`src/rtl/piso_byte_serializer.sv`:
```
// Parallel-in / serial-out byte serializer.
// Takes a word of up to WORD_BYTES bytes over valid/ready and streams it out one
// byte per clock with first/last markers. The next word is taken on the cycle the
// last byte of the current word is on the output, so back-to-back words have no gap.
module piso_byte_serializer #(
  parameter int                  DATA_WID   = 8,
  parameter int                  WORD_BYTES = 4,
  parameter bit                  MSB_FIRST  = 1'b1,
  parameter logic [DATA_WID-1:0] IDLE_BYTE  = 8'h00
) (
  input  logic                           clk,
  input  logic                           rst_n,
  input  logic                           i_clr,
  input  logic                           i_in_valid,
  output logic                           o_in_ready,
  input  logic [DATA_WID*WORD_BYTES-1:0] i_in_data,
  input  logic [$clog2(WORD_BYTES+1)-1:0] i_in_nbytes,
  output logic [DATA_WID-1:0]            o_ser_data,
  output logic                           o_ser_valid,
  output logic                           o_ser_first,
  output logic                           o_ser_last,
  output logic                           o_busy
);

  localparam int NB_W   = $clog2(WORD_BYTES + 1);
  localparam int WORD_W = DATA_WID * WORD_BYTES;

  localparam logic [NB_W-1:0]   CNT_ZERO  = {NB_W{1'b0}};
  localparam logic [NB_W-1:0]   CNT_ONE   = {{(NB_W-1){1'b0}}, 1'b1};
  localparam logic [NB_W-1:0]   CNT_TWO   = CNT_ONE << 1;
  localparam logic [NB_W-1:0]   CNT_FULL  = NB_W'(WORD_BYTES);
  localparam logic [WORD_W-1:0] WORD_ZERO = {WORD_W{1'b0}};

  typedef enum logic [0:0] {
    ST_IDLE  = 1'b0,
    ST_SHIFT = 1'b1
  } state_t;

  state_t              r_state;
  logic [NB_W-1:0]     r_cnt;      // bytes still to show, including the one on the output
  logic [WORD_W-1:0]   r_shreg;    // remaining bytes in send order, next byte in lane 0
  logic [DATA_WID-1:0] r_ser_data;
  logic                r_ser_valid;
  logic                r_ser_first;
  logic                r_ser_last;
  logic                r_busy;

  logic [NB_W-1:0]     w_neff;
  logic [WORD_W-1:0]   w_ord;
  logic                w_in_ready;
  logic                w_accept;

  // Effective byte count: zero or out-of-range requests mean a full word.
  always_comb begin
    if ((i_in_nbytes == CNT_ZERO) || (i_in_nbytes > CNT_FULL)) begin
      w_neff = CNT_FULL;
    end else begin
      w_neff = i_in_nbytes;
    end
  end

  // Reorder the valid bytes into send order (lane 0 goes out first); unused lanes are zero.
  always_comb begin
    w_ord = WORD_ZERO;
    for (int j = 0; j < WORD_BYTES; j++) begin
      for (int k = 0; k < WORD_BYTES; k++) begin
        if (MSB_FIRST ? ((k + j + 1) == int'(w_neff))
                      : ((k == j) && (j < int'(w_neff)))) begin
          w_ord[j*DATA_WID +: DATA_WID] = w_ord[j*DATA_WID +: DATA_WID]
                                        | i_in_data[k*DATA_WID +: DATA_WID];
        end else begin
          w_ord[j*DATA_WID +: DATA_WID] = w_ord[j*DATA_WID +: DATA_WID];
        end
      end
    end
  end

  // Ready when idle, or while the last byte of the current word is on the output;
  // a pending flush or reset blocks acceptance.
  assign w_in_ready = rst_n & ~i_clr &
                      ((r_state == ST_IDLE) | ((r_state == ST_SHIFT) & (r_cnt == CNT_ONE)));
  assign w_accept   = i_in_valid & w_in_ready;

  // Serializer FSM: load on accept, shift one byte per clock, fall back to idle when done.
  always_ff @(posedge clk or negedge rst_n) begin
    if (!rst_n) begin
      r_state     <= ST_IDLE;
      r_cnt       <= CNT_ZERO;
      r_shreg     <= WORD_ZERO;
      r_ser_data  <= IDLE_BYTE;
      r_ser_valid <= 1'b0;
      r_ser_first <= 1'b0;
      r_ser_last  <= 1'b0;
      r_busy      <= 1'b0;
    end else if (i_clr) begin
      r_state     <= ST_IDLE;
      r_cnt       <= CNT_ZERO;
      r_shreg     <= WORD_ZERO;
      r_ser_data  <= IDLE_BYTE;
      r_ser_valid <= 1'b0;
      r_ser_first <= 1'b0;
      r_ser_last  <= 1'b0;
      r_busy      <= 1'b0;
    end else begin
      case (r_state)
        ST_IDLE, ST_SHIFT: begin
          if (w_accept) begin
            // New word: first byte goes straight to the output, the rest waits in r_shreg.
            r_state     <= ST_SHIFT;
            r_cnt       <= w_neff;
            r_shreg     <= w_ord >> DATA_WID;
            r_ser_data  <= w_ord[DATA_WID-1:0];
            r_ser_valid <= 1'b1;
            r_ser_first <= 1'b1;
            r_ser_last  <= (w_neff == CNT_ONE);
            r_busy      <= 1'b1;
          end else if ((r_state == ST_SHIFT) && (r_cnt != CNT_ONE)) begin
            r_state     <= ST_SHIFT;
            r_cnt       <= r_cnt - CNT_ONE;
            r_shreg     <= r_shreg >> DATA_WID;
            r_ser_data  <= r_shreg[DATA_WID-1:0];
            r_ser_valid <= 1'b1;
            r_ser_first <= 1'b0;
            r_ser_last  <= (r_cnt == CNT_TWO);
            r_busy      <= 1'b1;
          end else begin
            r_state     <= ST_IDLE;
            r_cnt       <= CNT_ZERO;
            r_shreg     <= WORD_ZERO;
            r_ser_data  <= IDLE_BYTE;
            r_ser_valid <= 1'b0;
            r_ser_first <= 1'b0;
            r_ser_last  <= 1'b0;
            r_busy      <= 1'b0;
          end
        end
        default: begin
          r_state     <= ST_IDLE;
          r_cnt       <= CNT_ZERO;
          r_shreg     <= WORD_ZERO;
          r_ser_data  <= IDLE_BYTE;
          r_ser_valid <= 1'b0;
          r_ser_first <= 1'b0;
          r_ser_last  <= 1'b0;
          r_busy      <= 1'b0;
        end
      endcase
    end
  end

  assign o_in_ready  = w_in_ready;
  assign o_ser_data  = r_ser_data;
  assign o_ser_valid = r_ser_valid;
  assign o_ser_first = r_ser_first;
  assign o_ser_last  = r_ser_last;
  assign o_busy      = r_busy;

endmodule

```
`config.mk`:
```
export PLATFORM = ihp-sg13g2
export DESIGN_NAME = piso_byte_serializer
export DESIGN_NICKNAME = d
export VERILOG_FILES = /design/src/rtl/piso_byte_serializer.sv
export SDC_FILE = /design/constraint.sdc
export NUM_CORES = 1
export LEC_CHECK = 0
export BUFFER_PORTS_ARGS = -buffer_cell sg13g2_buf_2
export CAP_MARGIN = 40
export CORE_ASPECT_RATIO = 1.1
export CORE_MARGIN = 24
export CORE_UTILIZATION = 46
export CTS_BUF_LIST = sg13g2_buf_4 sg13g2_buf_8 sg13g2_buf_16
export CTS_CLUSTER_SIZE = 5
export DETAILED_ROUTE_END_ITERATION = 7
export PLACE_DENSITY = 0.68
export SLEW_MARGIN = 25
export SYNTH_ARGS = -nofsm -noshare
export SYNTH_HDL_FRONTEND = slang
export SYNTH_SLANG_ARGS = --single-unit
```
`constraint.sdc`:
```
create_clock -name clk -period 1.25 [get_ports clk]
set_clock_uncertainty 0.1 [all_clocks]
set_input_delay 0.125 -clock clk [delete_from_list [all_inputs] [get_ports clk]]
set_output_delay 0.125 -clock clk [all_outputs]
set_load 0.01 [all_outputs]
```
==> impl_metrics.yaml, run 1 <==
route:
  dr.pass1.iters: 4
  wl_metal3_um: 4106
  drt_iter0_drc: 160
  antenna_left: 0
  metal4_length_um: 155
  viasPerCell: 6.197
  vias: 2045
  drt-wirelength-per-cell_um: 28.30
  drc_errors: 0
  wirelength_um: 9338
  metal2Wirelength_um: 5063
final_layout:
  drive_above_1_share_pct: 24.55
  multi_input_area_um2: 1706
  area_growth_pct: 26.42
  regArea_um2: 1863
  fin_nets: 369
  antenna_cells: 0
  fillCellCount: 419
  stdcell_area_um2: 4913
  fin_cells: 330
clock_tree:
  cts_tree: "built"
  cts.root.buffer_cell: "buf_4"
  clk_latency_ps: 230
  clock_sinks: 38
  clkTransAtPathRegs_ps: 40
  numCtsBuffers: 9
  cts_buffer_depth: 2
  h-tree-depth: 3
timing:
  slew_headroom_pct: 90.11
  min_period_ps: 1209
  max_freq_mhz: 827.1
  setup_violations: 0
  tightest_slew_ps: 247.9
  rsz0062_at_grt: "yes"
  timing.final.crit_share_pct: 96.72
  hold_violations: 0
  drv_fanout: 0
  drv_slew: 0
  final.setup.worst_slack_ps: 40.94
yosys:
  synth_area_um2: 3886
  synth_area_leaders: "dfrbpq_1 (48%), nand3_1 (11%), mux2_1 (7.0%)"
  netlist.area_leader.share_pct: 47.90
  seq_area_frac_synth_pct: 47.90
  avgSynthCellArea_um2: 17.12
  yosys.area.top_type: "dfrbpq_1"
  synth-seq-cells: 38
  yosysWarnings: 1
  synth_nets: 266
  syn_inst: 227
  yosysUniqueCellTypes: 31
floorplan:
  fp.dieW_um: 135.6
  start_util_pct: 49.04
  die_h_um: 144.4
  rows: 24
  tap_cells: 0
  io_pins: 52
  coreArea_um2: 7925
  dieArea_um2: 19590
worst_setup_path:
  cp.depth: 7
  crit_buf_inv: 3
  cp_cell_sequence: "nor2b_2, a21o_1, buf_1, buf_4, buf_4, nand3_1, nand3_1"
  arrival_ps: 1210
  cp-end-kind: "flip-flop"
  critPathMaxStageDelay_ps: 190
  r2r_start: "r_cnt[0]"
  required_ps: 1260
  slowest_stage: "dfrbpq_2"
  setup.worst_path.class: "reg -> reg"
  cp_top_family: "buffers and inverters"
  worstPathMaxFanout: 8
  r2r-end: "o_ser_data[7]"
  start_kind: "flip-flop"
  reg2reg_setup_slack_ps: 40
  reg2reg_depth: 7
power:
  power_leakage_nw: 219.3
  p_per_area_nw_per_um2: 532.9
  p_comb_share_pct: 13.8
  switchingPower_w: 0.0004760
  p_int_w: 0.002142
  p_sw_share_pct: 18.18
  power_frac_seq_pct: 65.2
  power_w: 0.002618
  pwr-share-clk_pct: 21.0
  ir_drop_mv: 5.428
placed_design:
  dp.cells: 296
  dpl_cell_area_um2: 4434
  gp_routability_congestion: 0.5060
  hpwl_um: 7240
  pre_cts_ws_ps: 88.60
  io_buffers: 51
worst_hold_path:
  worstHoldPathType: "in -> reg"
  whs_endpoint: "r_shreg[1]"
  min_from: "i_in_data[17]"
  hold_depth: 3
global_routing:
  grt_pass1_wl_um: 14250
  grt_pass1_vias: 2158
  grt_max_degree: 9
  grt_util_all_layers_pct: 6.553
  overflow: 0
  antenna_found_initial: 0
flow_run:
  maxCapViolCount: 0
outcome:
  status: "complete, no violations"
-- cell type report --
| type | count | area share, % |
|---|---|---|
| sequential | 38 | 37.92 |
| multi-input combinational | 159 | 34.71 |
| timing repair buffer | 110 | 23.12 |
| clock buffer | 9 | 2.659 |
| inverter | 12 | 1.366 |
| clock inverter | 2 | 0.2216 |
-- worst max-delay path by stage --
stage / from / to
after floorplan: r_cnt[0] / r_shreg[11]
after global routing: r_cnt[0] / r_shreg[8]
after global placement: r_cnt[0] / o_ser_data[7]
after CTS: r_cnt[0] / o_in_ready
after detailed placement: r_cnt[0] / o_ser_data[7]
final: r_cnt[0] / o_ser_data[7]
-- cell usage in the layout (no fill, tap or decap), drive strengths merged --
cell type / count
buf: 103
nand3: 48
dfrbpq: 38
o21ai: 18
dlygate4sd3: 16
mux2: 15
inv: 14
a22oi: 12
and2: 10
nand2: 7
a21oi: 7
or4: 6
nor2: 5
nand4: 5
and3: 4
or2: 4
nand2b: 4
a21o: 3
or3: 3
nand3b: 2
a221oi: 2
nor2b: 2
xor2: 1
xnor2: 1
-- state kept, by name (all words and copies together) (netlist names) --
name,count
o_ser_last,1
r_cnt,3
r_state,1
o_ser_data,8
r_shreg,24
o_ser_first,1
-- cell usage after synthesis --
library cell   n
or3_1          3
buf_16         1
nand2b_1       4
or2_1          4
a21oi_1        5
buf_4          1
and3_1         4
inv_2          1
a221oi_1       2
nor2b_2        1
nor2b_1        1
nand4_1        5
inv_1         11
xnor2_1        1
a22oi_1       12
buf_1          5
a21oi_2        2
nand3b_1       2
nand3_1       48
nor2_1         5
buf_8          4
and2_1        10
dfrbpq_1      38
nand2_1        6
a21o_1         3
o21ai_1       18
nand2_2        1
xor2_1         1
mux2_1        15
buf_2          7
or4_1          6
-- power groups by stage --
stage / clock, W / sequential [W] / combinational [W]
after floorplan: 0 / 0.00173 / 0.000171
after global placement: 0 / 0.00173 / 0.000309
after detailed placement: 0 / 0.00173 / 0.000313
after CTS: 0.000560 / 0.00171 / 0.000350
after global routing: 0.000612 / 0.00171 / 0.000396
final: 0.000550 / 0.00171 / 0.000363
-- per-stage QoR --
stage	hold WS (ps)	TNS, ps	util, %
final	13.53	0	62.00
after global routing	0.1882	-75.44	62.00
after CTS	0.8222	0	61.33
after detailed placement	174.5	0	55.95
after global placement	168.4	0	55.95
after floorplan	77.72	0	-
-- per-layer routing --
metal	vias up	global-route usage [%]	part of all wire, %
Metal1	1050	-	-
Metal2	954	16.31	54
Metal3	38	10.43	44
Metal4	3	0	1.7
Metal5	-	0	0.13
-- cells by family (layout without fill, tap and decap cells) --
family,after synthesis,in the layout,share of synthesized area [%]
muxes,15,15,7.004
DFF,38,38,47.90
xor gates and xnor gates,2,2,0.7471
AOI/OAI and AO/OA,42,42,11.19
buffers and inverters,30,133,8.264
and+or+nand+nor,100,100,24.89
-- what timing repair did --
action	4_1_cts	5_1_grt
hold endpoints to repair	16	0
setup endpoints to repair	1	16
hold buffers	16	0
cloned	0	0
setup buffers	1	6
gates resized for setup	3	3
-- worst register-to-register path, delay by kind of cell (launching register included) --
family / cells / stage delay [ps]
simple gates: 3 / 280
flops: 1 / 190
buf+inv: 3 / 370
compound gates: 1 / 150
Power figures use the tool's default switching activity.
==> run 2: changes to the inputs <==
--- a/config.mk
+++ b/config.mk
@@ -5,6 +5,7 @@
 export SDC_FILE = /design/constraint.sdc
 export NUM_CORES = 1
 export LEC_CHECK = 0
+export ABC_AREA = 1
 export BUFFER_PORTS_ARGS = -buffer_cell sg13g2_buf_2
 export CAP_MARGIN = 40
 export CORE_ASPECT_RATIO = 1.1
@@ -13,7 +14,7 @@
 export CTS_BUF_LIST = sg13g2_buf_4 sg13g2_buf_8 sg13g2_buf_16
 export CTS_CLUSTER_SIZE = 5
 export DETAILED_ROUTE_END_ITERATION = 7
-export PLACE_DENSITY = 0.68
+export PLACE_DENSITY = 0.7
 export SLEW_MARGIN = 25
 export SYNTH_ARGS = -nofsm -noshare
 export SYNTH_HDL_FRONTEND = slang
==> impl_metrics.yaml, run 2 <==
worst_setup_path:
  required_ps: 1260
  setup.worst_path.class: "in -> reg"
  start_kind: "input pin"
  cp-end-kind: "flip-flop"
  worstPathMaxFanout: 7
  arrival_ps: 1200
global_routing:
  overflow: 0
  grt_max_degree: 9
  antenna_found_initial: 0
  grt_pass1_wl_um: 12150
  grt_util_all_layers_pct: 6.092
  grt_pass1_vias: 1844
yosys:
  ys.flop_type: "dfrbpq_1"
  synth-seq-cells: 38
  syn_inst: 211
  avgSynthCellArea_um2: 16.00
  seq_area_frac_synth_pct: 55.14
  yosysWarnings: 1
  netlist.area_leader.share_pct: 55.14
  yosysMostFrequentCell: "nand2_1"
  ys_top_cells_by_count: "nand2_1 (52), dfrbpq_1 (38), a22oi_1 (18), nor2b_1 (15), a21oi_1 (13)"
  yosys.area.top_type: "dfrbpq_1"
  synth_area_um2: 3377
  yosysUniqueCellTypes: 23
  synth_area_leaders: "dfrbpq_1 (55%), nand2_1 (11%), a22oi_1 (5.8%)"
  synth_nets: 250
placed_design:
  gp_routability_congestion: 0.4823
  hpwl_um: 5950
  io_buffers: 51
floorplan:
  fp.dieW_um: 129.7
  dieArea_um2: 17880
  start_util_pct: 47.60
  io_pins: 52
  tap_cells: 0
  die_h_um: 137.9
  coreArea_um2: 7094
  rows: 23
final_layout:
  area_growth_pct: 29.07
  final_cell_mix: "buf_2 (58), nand2_1 (50), dfrbpq_1 (38), a22oi_1 (18)"
  final_common_cell: "buf_2"
  antenna_cells: 0
  drive_above_1_share_pct: 26.40
  fin_nets: 342
  largest_reg_flops: 24
  regMostFlops: "r_shreg"
timing:
  tightest_slew_ps: 245.6
  whs_ps: 14.65
  tns_ps: 0
  drv_fanout: 0
  drv_slew: 0
  rsz0062_at_grt: "no"
  min_period_ps: 1195
  slew_headroom_pct: 90.20
  max_freq_mhz: 837.0
  setup_violations: 0
  timing.final.crit_share_pct: 95.58
  hold_violations: 0
clock_tree:
  cts_setup_buffers: 0
  clk_latency_ps: 230
  cts_buffer_depth: 2
  cts.root.buffer_cell: "buf_4"
  h-tree-depth: 3
  numCtsBuffers: 9
  cts_tree: "built"
  clkTransAtPathRegs_ps: 40
  clock_sinks: 38
route:
  drt-wirelength-per-cell_um: 25.32
  vias: 1769
  wirelength_um: 7673
  antenna_left: 0
  drc_errors: 0
  dr.pass1.iters: 4
  viasPerCell: 5.838
  drt_iter0_drc: 96
power:
  pwr-share-clk_pct: 21.9
  p_comb_share_pct: 9.9
  p_sw_share_pct: 16.65
  p_per_area_nw_per_um2: 572.3
  power_frac_seq_pct: 68.2
  switchingPower_w: 0.0004154
  power_leakage_nw: 199.0
  ir_drop_mv: 12.23
  p_int_w: 0.002079
flow_run:
  maxCapViolCount: 0
worst_hold_path:
  worstHoldPathType: "in -> reg"
outcome:
  status: "complete, no violations"
run 2: worst paths after layout:
kind	startpoint	endpoint	slack [ps]	cells past startpoint
setup / recovery	i_clr	r_shreg[11]	60	9
min in group asynchronous	rst_n	o_ser_data[4]	130	2
hold reg to reg	r_shreg[12]	r_shreg[4]	180	2
hold / removal	i_in_data[9]	r_shreg[9]	10	3
max in group asynchronous	rst_n	r_shreg[10]	470	4
setup reg to reg	r_cnt[0]	o_ser_data[3]	100	9
run 2: repair_timing:
action / in CTS / in global routing
setup endpoints to repair: 1 / 22
hold buffers: 16 / 0
hold endpoints to repair: 17 / 0
resized for setup: 1 / 3
run 2: power by group through the flow:
stage	Combinational [W]	Clock (W)	Sequential, W
2_1_floorplan	0.0000932	0	0.00172
3_3_place_gp	0.000212	0	0.00172
3_5_place_dp	0.000214	0	0.00172
4_1_cts	0.000245	0.000560	0.00170
5_1_grt	0.000271	0.000616	0.00170
6_report	0.000246	0.000547	0.00170
run 2: metal layers:
metal | vias up | track usage, % | routed length [µm]
Metal5 | - | 0 | 22
Metal4 | 4 | 0.1522 | 287
Metal3 | 55 | 9.303 | 3252
Metal2 | 789 | 15.70 | 4111
Metal1 | 921 | - | -
run 2: area by class of cell:
class / count / area (µm²)
Timing Repair Buffer: 91 / 927.2
Fill cell: 379 / 2736
Multi-Input combinational cell: 149 / 1343
Sequential cell: 38 / 1862
Clock buffer: 9 / 130.6
Inverter: 14 / 85.28
Clock inverter: 2 / 10.89
run 2: through the flow:
stage                     instances  area (µm²)  total power [W]  setup WS, ps  utilization, %
after detailed placement        276        3945         0.001934         17.77           55.60
after global placement          276        3945         0.001932         31.25           55.60
after global routing            303        4358         0.002588         1.690           61.43
after CTS                       303        4349         0.002506         23.17           61.30
after floorplan                 211        3377         0.001816         183.0               -
final                           303        4358         0.002494         55.20           61.43
run 2: critical path, stage by stage:
cell and delay (ps):
buf_2 60, dlygate4sd3_1 370, inv_1 70, nand2_2 70, nor3_2 120, buf_1 170
nand3_1 90, nor2b_1 90, nor2b_1 50
run 2: cells by family (layout without fill, tap and decap cells):
kind of cell	Yosys count	count (layout)	synth area share (%)
and+or+nand+nor	102	102	25.21
buffers and inverters	24	116	5.321
AOI/OAI and AO/OA	47	47	14.33
DFF	38	38	55.14
==> run 3: changes to the inputs <==
--- a/config.mk
+++ b/config.mk
@@ -6,7 +6,6 @@
 export NUM_CORES = 1
 export LEC_CHECK = 0
 export ABC_AREA = 1
-export BUFFER_PORTS_ARGS = -buffer_cell sg13g2_buf_2
 export CAP_MARGIN = 40
 export CORE_ASPECT_RATIO = 1.1
 export CORE_MARGIN = 24
@@ -14,7 +13,8 @@
 export CTS_BUF_LIST = sg13g2_buf_4 sg13g2_buf_8 sg13g2_buf_16
 export CTS_CLUSTER_SIZE = 5
 export DETAILED_ROUTE_END_ITERATION = 7
-export PLACE_DENSITY = 0.7
+export DONT_BUFFER_PORTS = 1
+export PLACE_DENSITY = 0.61
 export SLEW_MARGIN = 25
 export SYNTH_ARGS = -nofsm -noshare
 export SYNTH_HDL_FRONTEND = slang
==> impl_metrics.yaml, run 3 (synthesized netlist as in run 2, its figures left out) <==
outcome:
  status: "finished, violations left"
  violations: "max-fanout violations"
route:
  viasPerCell: 6.317
  drt-wirelength-per-cell_um: 29.06
  antenna_left: 0
  drc_errors: 0
  drt_iter0_drc: 125
  wirelength_um: 7701
  vias: 1674
  dr.pass1.iters: 4
timing:
  drv_fanout: 1
  setup_violations: 0
  max_freq_mhz: 855.1
  drv_slew: 0
  tightest_slew_ps: 340.0
  tns_ps: 0
  rsz0062_at_grt: "no"
  timing.final.crit_share_pct: 93.55
  min_period_ps: 1169
  hold_violations: 0
  slew_headroom_pct: 86.44
worst_setup_path:
  arrival_ps: 1180
  setup.worst_path.class: "in -> reg"
  cp_top_family: "buffers and inverters"
  cp-end-kind: "flip-flop"
  crit_buf_inv: 3
  r2r_start: "r_cnt[0]"
  critPathMaxStageDelay_ps: 340
  cp.depth: 8
  start_kind: "input pin"
  cp_cell_sequence: "dlygate4sd3_1, nand2_1, nor2_1, buf_2, buf_1, a22oi_1, a21oi_1, nand2b_1"
  slowest_stage: "dlygate4sd3_1"
  worstPathMaxFanout: 8
  required_ps: 1260
  crit_path_start: "i_in_nbytes[1]"
  reg2reg_depth: 7
final_layout:
  fin_nets: 304
  fin_util_pct: 58.70
  fin_cells: 265
  regMostFlops: "r_shreg"
  antenna_cells: 0
  area_growth_pct: 23.32
  drive_above_1_share_pct: 10.57
  final_common_cell: "nand2_1"
  largest_reg_flops: 24
  stdcell_area_um2: 4164
  final_cell_mix: "nand2_1 (51), dfrbpq_1 (37), dlygate4sd3_1 (31), a22oi_1 (18)"
floorplan:
  fp.dieW_um: 129.7
  coreArea_um2: 7094
  io_pins: 52
  dieArea_um2: 17880
  tap_cells: 0
  die_h_um: 137.9
  rows: 23
  start_util_pct: 47.60
clock_tree:
  clkTransAtPathRegs_ps: 40
  h-tree-depth: 3
  clock_sinks: 38
  cts_tree: "built"
  numCtsBuffers: 9
  cts_setup_buffers: 0
  cts_buffer_depth: 2
  clk_latency_ps: 230
  cts.root.buffer_cell: "buf_4"
power:
  p_per_area_nw_per_um2: 591.9
  ir_drop_mv: 14.15
  power_leakage_nw: 209.9
placed_design:
  io_buffers: 0
  dp.cells: 222
  hpwl_um: 5540
  gp_routability_congestion: 0.5209
  dpl_cell_area_um2: 3444
global_routing:
  grt_pass1_vias: 1667
  grt_util_all_layers_pct: 5.966
  grt_pass1_wl_um: 11790
  overflow: 0
  antenna_found_initial: 0
  grt_max_degree: 40
worst_hold_path:
  worstHoldPathType: "in -> reg"
  hold_depth: 3
  min_from: "i_in_data[5]"
flow_run:
  maxCapViolCount: 0
run 3: final timing paths:
check                      slack (ps)       endpoint
setup / recovery                   80  o_ser_data[2]
hold / removal                     20     r_shreg[5]
setup reg to reg                  120     r_shreg[7]
hold reg to reg                   180     r_shreg[2]
max in group asynchronous         560  o_ser_data[6]
min in group asynchronous         450    r_shreg[16]
run 3: per-layer routing:
metal   up-vias  global-route usage (%)  wire length [µm]
Metal1      848                       -                 -
Metal2      753                   15.68              3973
Metal5        -                       0                 0
Metal3       73                   8.917              3341
Metal4        0                  0.1015               385
run 3: cell type report:
class,count,area (µm²)
clock buffer,9,130.6
clock inverter,2,10.89
fill,369,2930
inverter,14,88.91
multi-input combinational,149,1339
sequential,38,1863
timing repair buffer,53,731.2
run 3: power by group:
part / total, W / internal, W / switching (W)
clock: 0.000543 / 0.000268 / 0.000274
sequential: 0.00171 / 0.00169 / 0.0000130
combinational: 0.000217 / 0.000111 / 0.000106
run 3: metrics by stage:
stage / hold slack [ps] / power [W] / setup slack (ps)
after detailed placement: 118.9 / 0.001852 / 43.76
after global placement: 117.6 / 0.001847 / 103.6
after floorplan: 115.0 / 0.001816 / 183.0
after global routing: 14.83 / 0.002542 / 11.98
after CTS: -85.13 / 0.002448 / 6.210
final: 20.09 / 0.002465 / 80.58
run 3: worst reg2reg max path, stage delays in order, from the launching register on:
cell and delay (ps):
dfrbpq_2 210, inv_4 40, nor3_2 100, nor2b_2 80
nor3_2 110, nand2_2 130, buf_4 140, o21ai_1 80
run 3: repair_timing:
action | 4_1_cts | 5_1_grt
gates resized for setup | 0 | 9
endpoints found under the hold margin | 65 | 40
endpoints found under the setup margin | 0 | 25
hold buffers | 28 | 4
